[src/rtl/icache_direct.sv]
// Direct-mapped, one-word-per-block instruction cache.
// Serves fetch-stage lookups and fills misses through the arbiter port.
module icache_direct #(
  parameter int NSETS  = 16,
  parameter int WORD_W = 32
) (
  input  logic              CLK,
  input  logic              nRST,
  input  logic              imemREN,
  input  logic [WORD_W-1:0] imemaddr,
  input  logic              halt,
  output logic              ihit,
  output logic [WORD_W-1:0] imemload,
  output logic              iREN,
  output logic [WORD_W-1:0] iaddr,
  input  logic              iwait,
  input  logic [WORD_W-1:0] iload
);

  localparam int IDX_W = $clog2(NSETS);
  localparam int TAG_W = WORD_W - IDX_W - 2;

  typedef enum logic {
    IDLE,
    FETCH
  } state_t;

  state_t state, next_state;

  logic [WORD_W-1:0] miss_addr;
  logic [NSETS-1:0]  valid;
  logic [TAG_W-1:0]  tags [NSETS];
  logic [WORD_W-1:0] data [NSETS];

  logic [IDX_W-1:0] index;
  logic [TAG_W-1:0] tag;
  logic [IDX_W-1:0] fill_idx;
  logic [TAG_W-1:0] fill_tag;
  logic             match;
  logic             fill;
  logic             start;

  assign index    = imemaddr[IDX_W+1:2];
  assign tag      = imemaddr[WORD_W-1:IDX_W+2];
  assign fill_idx = miss_addr[IDX_W+1:2];
  assign fill_tag = miss_addr[WORD_W-1:IDX_W+2];
  assign match    = valid[index] && (tags[index] == tag);

  always_comb begin
    next_state = state;
    ihit       = 1'b0;
    imemload   = '0;
    iREN       = 1'b0;
    iaddr      = '0;
    fill       = 1'b0;
    start      = 1'b0;
    unique case (state)
      IDLE: begin
        ihit = imemREN && match;
        if (ihit) imemload = data[index];
        if (imemREN && !match && !halt) begin
          start      = 1'b1;
          next_state = FETCH;
        end
      end
      FETCH: begin
        // fill runs to completion even if the PC is redirected
        iREN  = 1'b1;
        iaddr = miss_addr;
        if (!iwait) begin
          fill       = 1'b1;
          next_state = IDLE;
        end
      end
      default: next_state = IDLE;
    endcase
  end

  always_ff @(posedge CLK or negedge nRST) begin
    if (!nRST) begin
      state     <= IDLE;
      miss_addr <= '0;
    end else begin
      state <= next_state;
      if (start) miss_addr <= imemaddr & ~WORD_W'(3);
    end
  end

  always_ff @(posedge CLK or negedge nRST) begin
    if (!nRST) begin
      valid <= '0;
      for (int i = 0; i < NSETS; i++) begin
        tags[i] <= '0;
        data[i] <= '0;
      end
    end else if (fill) begin
      valid[fill_idx] <= 1'b1;
      tags[fill_idx]  <= fill_tag;
      data[fill_idx]  <= iload;
    end
  end

endmodule
[config.mk]
export PLATFORM = ihp-sg13g2
export DESIGN_NAME = icache_direct
export DESIGN_NICKNAME = d
export VERILOG_FILES = /design/src/rtl/icache_direct.sv
export SDC_FILE = /design/constraint.sdc
export NUM_CORES = 1
export LEC_CHECK = 0
export BUFFER_PORTS_ARGS = -buffer_cell sg13g2_buf_4
export CORE_AREA = 24 24 607 610
export DETAILED_ROUTE_END_ITERATION = 8
export DIE_AREA = 0 0 631 634
export HOLD_SLACK_MARGIN = 0.12
export SLEW_MARGIN = 5
export SYNTH_ARGS = -nofsm -noshare
export SYNTH_HDL_FRONTEND = slang
export SYNTH_SLANG_ARGS = --single-unit
[constraint.sdc]
create_clock -name CLK -period 3.4 [get_ports CLK]
set_input_delay 0 -clock CLK [delete_from_list [all_inputs] [get_ports CLK]]
set_output_delay 0 -clock CLK [all_outputs]
set_load 0.005 [all_outputs]
# After elaboration in Yosys (flattened, before gate mapping)
# Cells that the tools add are included.
# totals
ff_bits	975
inputBits	69
output_inout_bits	66
word_cells	81
# classes
n_lt_le_gt_ge	6
eq_ne	1
mux	27
bitwise	4
reduce_logical	8
# op_table
cell	n
512-bit bitwise mux	1
416-bit bitwise mux	1
32-bit two-way mux	6
32-bit binary-select mux with 4-bit select	1
32-bit demux with 4-bit select	1
26-bit binary-select mux with 4-bit select	1
26-bit demux with 4-bit select	1
26-bit two-way mux	3
26-bit equality test	1
16-bit OR	1
5-bit greater-or-equal comparator (second input constant)	2
4-bit by 5-bit less-than comparator with 1-bit output (second input constant)	2
4-bit NOT with 5-bit output	2
1-bit two-way mux	9
1-bit logical AND	6
5-bit by 1-bit less-than comparator with 1-bit output (second input constant)	1
1-bit binary-select mux with 4-bit select	1
1-bit demux with 4-bit select	1
4-bit by 1-bit greater-or-equal comparator with 1-bit output (second input constant)	1
1-bit zero test	2
1-bit one-hot mux with 2 select lines	1
1-bit NOT	1

# Longest topological paths before layout
# depth
ltp_word	11
mapped_depth	14
depth_no_buf	8

# Least setup slack after synthesis
# Ideal clock, no wire load.
# synth_timing
path_type	input to register
startpoint	input imemaddr[4]
endpoint	register miss_addr[22]
setup_time_ns	0.122
t_arrival_ns	1.431
required_ns	3.278
path_slack_ns	1.847
stages	12
path_buffers	5
cell_sequence	buf_8 -> buf_16 -> buf_8 -> mux4_1 -> mux4_1 -> xnor2_1 -> nand2_1 -> or4_1 -> buf_4 -> buf_4 -> or4_1 -> nand4_1
# synth_between
elab_chain_len	11
word_cells_on_any_way	13
cone_classes	eq/ne: 1; mux: 7; bitwise: 1; reduce/logical: 4
# synth_lines
item	line	source
start: declaration	10	input logic [WORD_W-1:0] imemaddr,
4-bit NOT with 5-bit output (not written as such)	47	assign match = valid[index] && (tags[index] == tag);
26-bit binary-select mux with 4-bit select	47	
26-bit two-way mux (not written as such) (2 in series)	47	
26-bit equality test	47	
1-bit logical AND (*)	47	
1-bit zero test (*)	61	if (imemREN && !match && !halt) begin
1-bit logical AND (*) (2 in series)	61	
1-bit two-way mux (*)	61	
1-bit two-way mux (*)	57	unique case (state)
end signal: assignment	85	if (start) miss_addr <= imemaddr & ~WORD_W'(3);
end: declaration	30	logic [WORD_W-1:0] miss_addr;
# Every way passes the cells marked *; elsewhere a longest branch is shown, timed or not. The select of a mux whose other input is x is not followed.
# A chain may end at the register's enable or synchronous reset.

# Worst setup path in the final report
# layout_timing
startpoint	input imemaddr[4]
endpoint	output imemload[10]
# layout_between
elab_chain_len	9
word_cells_on_any_way	14
cone_classes	eq/ne: 1; mux: 10; bitwise: 1; reduce/logical: 2
# layout_lines
item	line	source
4-bit NOT with 5-bit output (not written as such)	47, 60	
26-bit binary-select mux with 4-bit select	47	
26-bit two-way mux (not written as such) (2 in series)	47	
26-bit equality test	47	
1-bit logical AND	47	
1-bit logical AND	59	ihit = imemREN && match;
32-bit two-way mux (*)	60	if (ihit) imemload = data[index];
32-bit two-way mux (*)	57	
end: declaration	13	output logic [WORD_W-1:0] imemload,
# Marked as above.

==> impl_metrics.env <==
export IMPL_violations="fanout limit"
export IMPL_critical_path_max_fanout=8
export IMPL_fin_tns_setup_ns=0
export IMPL_synth_common_cells="mux2_1 (989), dfrbpq_1 (975), mux4_1 (266), buf_1 (253), buf_2 (67)"
export IMPL_ys_seq_elements=975
export IMPL_ys_dominant_reg_cell="dfrbpq_1"
export IMPL_syn_inst=3065
export IMPL_drv_cap=0
export IMPL_cts_reportedPaths_clkPinSlew_ns=0.02
export IMPL_area_growth_pct=14.4
export IMPL_powerDensity_nw_per_um2=410
export IMPL_grt_overflow_total=0
export IMPL_min_from="iload[0]"
export IMPL_worst_pin_slew_ns=0.783
export IMPL_synthTopCellsByArea="dfrbpq_1 (57%), mux2_1 (21%), mux4_1 (12%)"
export IMPL_netlist_area_um2=84400
export IMPL_clk_latency_ns=0.42
export IMPL_peakVddDrop_uv=6230
export IMPL_wl_per_cell_um=48.1
export IMPL_die_h_um=634
export IMPL_yosys_cell_count_top_type="mux2_1"
export IMPL_yosysUniqueCellTypes=35
export IMPL_layout_drive_gt1_share=0.111
export IMPL_r2r_end="miss_addr[19]$_DFFE_PN0P_"
export IMPL_hold_slack_ns=0.195
export IMPL_antenna_found_initial=4
export IMPL_ant_nets=0
export IMPL_gp_congestion=0.485
export IMPL_io_pins=135
export IMPL_fillers=21385
export IMPL_drt_iter0_drc=1244
export IMPL_dpl_hpwl_um=132000
export IMPL_hold_viol=0
export IMPL_clock_sinks=975
export IMPL_min_path_type="input pin to register"
export IMPL_first_global_vias=30898
export IMPL_relSlewSlack=0.688
export IMPL_status="finished with violations"
export IMPL_setup_slack_ns=0.271
export IMPL_fp_row_count=154
export IMPL_crit_path_end_kind="output pin"
export IMPL_hold_path_end="data[96]$_DFFE_PN0P_"
export IMPL_cp_arrival_ns=3.13
export IMPL_post_synth_cell_area_avg_um2=27.5
export IMPL_ctsRootBufferMaster="buf_16"
export IMPL_nets=3768
export IMPL_synth_top_cell_by_area="dfrbpq_1"
export IMPL_track_usage=0.0564
export IMPL_viasPerCell=7.34
export IMPL_drv_fanout=1
export IMPL_finalSetupViolations=0
export IMPL_ys_seq_area_frac=0.566
export IMPL_synth_top_area_frac=0.566
export IMPL_grt_pass1_wl_um=260000
export IMPL_yosysWarnings=1
export IMPL_start_util=0.249
export IMPL_r2r_setup_slack_ns=0.94
export IMPL_r2r_cells=10
export IMPL_drt_wl_total_um=178000
export IMPL_grt_max_degree=17
export IMPL_tap_cell_count=0
export IMPL_path_class="input pin to output pin"
export IMPL_port_buffers=130
export IMPL_via_count=27188
export IMPL_fp_dieW_um=631
export IMPL_fin_crit_ns=3.13
export IMPL_cts_max_path_buffers=4
export IMPL_finalPower_mw=39.6
export IMPL_p_leak_nw=15900
export IMPL_cts_setup_buffers=0
export IMPL_h_tree_depth=5
export IMPL_core_area_um2=339000
export IMPL_worstPathRequired_ns=3.40
export IMPL_drv_slew=0
export IMPL_cts_made_buffers=171
export IMPL_place_ws_ns=0.619
export IMPL_rsz0062_at_grt="false"
export IMPL_die_area_um2=400000
export IMPL_insertedDiodeCount=0
export IMPL_r2r_start="tags[250]$_DFFE_PN0P_"
export IMPL_startpoint_type="input pin"
export IMPL_fmaxAchievable_ghz=0.320
export IMPL_cts_tree="done"
export IMPL_clock_skew_ns=0.0226
export IMPL_cts_resized=0
export IMPL_fin_crit_sh=0.920
export IMPL_worstHoldPathCells=3
export IMPL_drc=0
export IMPL_first_pass_iters=4
-- final cells by class --
class,count,area [µm²],area share
flip-flops and latches,975,47800,0.494
multi-input cells,1698,32600,0.338
repair buffers,841,8070,0.0836
clock buffers,177,8030,0.0831
inverters,10,63.5,0.000657
tie cells,2,14.5,0.000150
clock inverters,1,5.44,0.0000563
-- critical path: stages --
cell and delay [ns]:
dlygate4sd3_1 0.36, buf_4 0.14, buf_2 0.20, buf_1 0.26
buf_1 0.35, buf_2 0.28, buf_1 0.35, buf_1 0.43
mux4_1 0.34, mux4_1 0.23, nor2b_2 0.10, buf_4 0.07
-- how the worst max path moves through the flow --
stage / startpoint / endpoint / slack (ns) / cells after the start
3_5_place_dp: imemaddr[5] / miss_addr[3]$_DFFE_PN0P_ / 0.62 / 13
4_1_cts: imemaddr[4] / imemload[10] / 0.22 / 12
6_report: imemaddr[4] / imemload[10] / 0.27 / 12
3_3_place_gp: imemaddr[4] / imemload[10] / 0.63 / 11
5_1_grt: imemaddr[4] / imemload[10] / 0.07 / 12
2_1_floorplan: imemaddr[4] / miss_addr[22]$_DFFE_PN0P_ / 1.85 / 12
-- routing by layer --
layer / part of all wire / up-vias / wire length [µm] / global-route usage
Metal1: - / 13547 / - / -
Metal2: 0.47 / 13324 / 83400 / 0.119
Metal3: 0.52 / 309 / 92800 / 0.107
Metal4: 0.010 / 8 / 1770 / 0.000387
Metal5: 0.00022 / - / 39 / 0
-- power breakdown --
part           total [mW]  internal [mW]  switching, mW
logic                5.55           3.67           1.88
clock network        11.3           7.57           3.67
registers            22.8           21.3           1.49
total                39.6           32.6           7.04
-- metrics by stage --
stage,util,instances,cell area (µm²)
floorplan,-,3066,84400
CTS,0.285,3704,96600
detailed placement,0.257,3437,87100
global route,0.285,3704,96600
global placement,0.257,3437,87100
finish,0.285,3704,96600
-- registers in the layout, indices dropped and copies added (netlist names) --
register and cells:
data 512, tags 416, miss_addr 30, valid 16, state 1
-- placed cells by master, fill, tap and decap left out --
master         count
or2_1             18
a21oi_2            1
nor4_2             4
nor2b_2           30
inv_2              2
inv_4              1
nand2b_1          43
xnor2_1           24
buf_2             53
nor2b_1           15
buf_1            557
nor3_1            16
or4_1             31
nor2_1            26
dlygate4sd3_1     89
buf_8              4
nand4_1           34
nor4_1             4
a22oi_1           32
tielo              2
and3_1             1
nand3_1            7
and2_1            60
buf_4            138
a221oi_1           2
nand3b_1           2
xor2_1             9
dfrbpq_1         975
o21ai_1           41
a21o_1             1
mux4_1           266
buf_16           177
inv_1              8
a21oi_1            4
nand2_1           38
mux2_1           989
-- repair_timing --
item	4_1_cts	5_1_grt
endpoints found under the hold margin	580	0
setup endpoints to repair	0	0
hold buffers	89	0
-- logic make-up after synthesis --
| kind of cell | count (synthesis) | synth area share |
|---|---|---|
| flip-flops | 975 | 0.566 |
| buffers and inverters | 391 | 0.0473 |
| AO/OA/AOI/OAI | 81 | 0.00962 |
| multiplexers | 1255 | 0.333 |
| other | 1 | 0.0000860 |
| XOR/XNOR | 33 | 0.00567 |
| AND/OR/NAND/NOR | 329 | 0.0388 |
No activity file was read; power rests on OpenSTA's default activity.
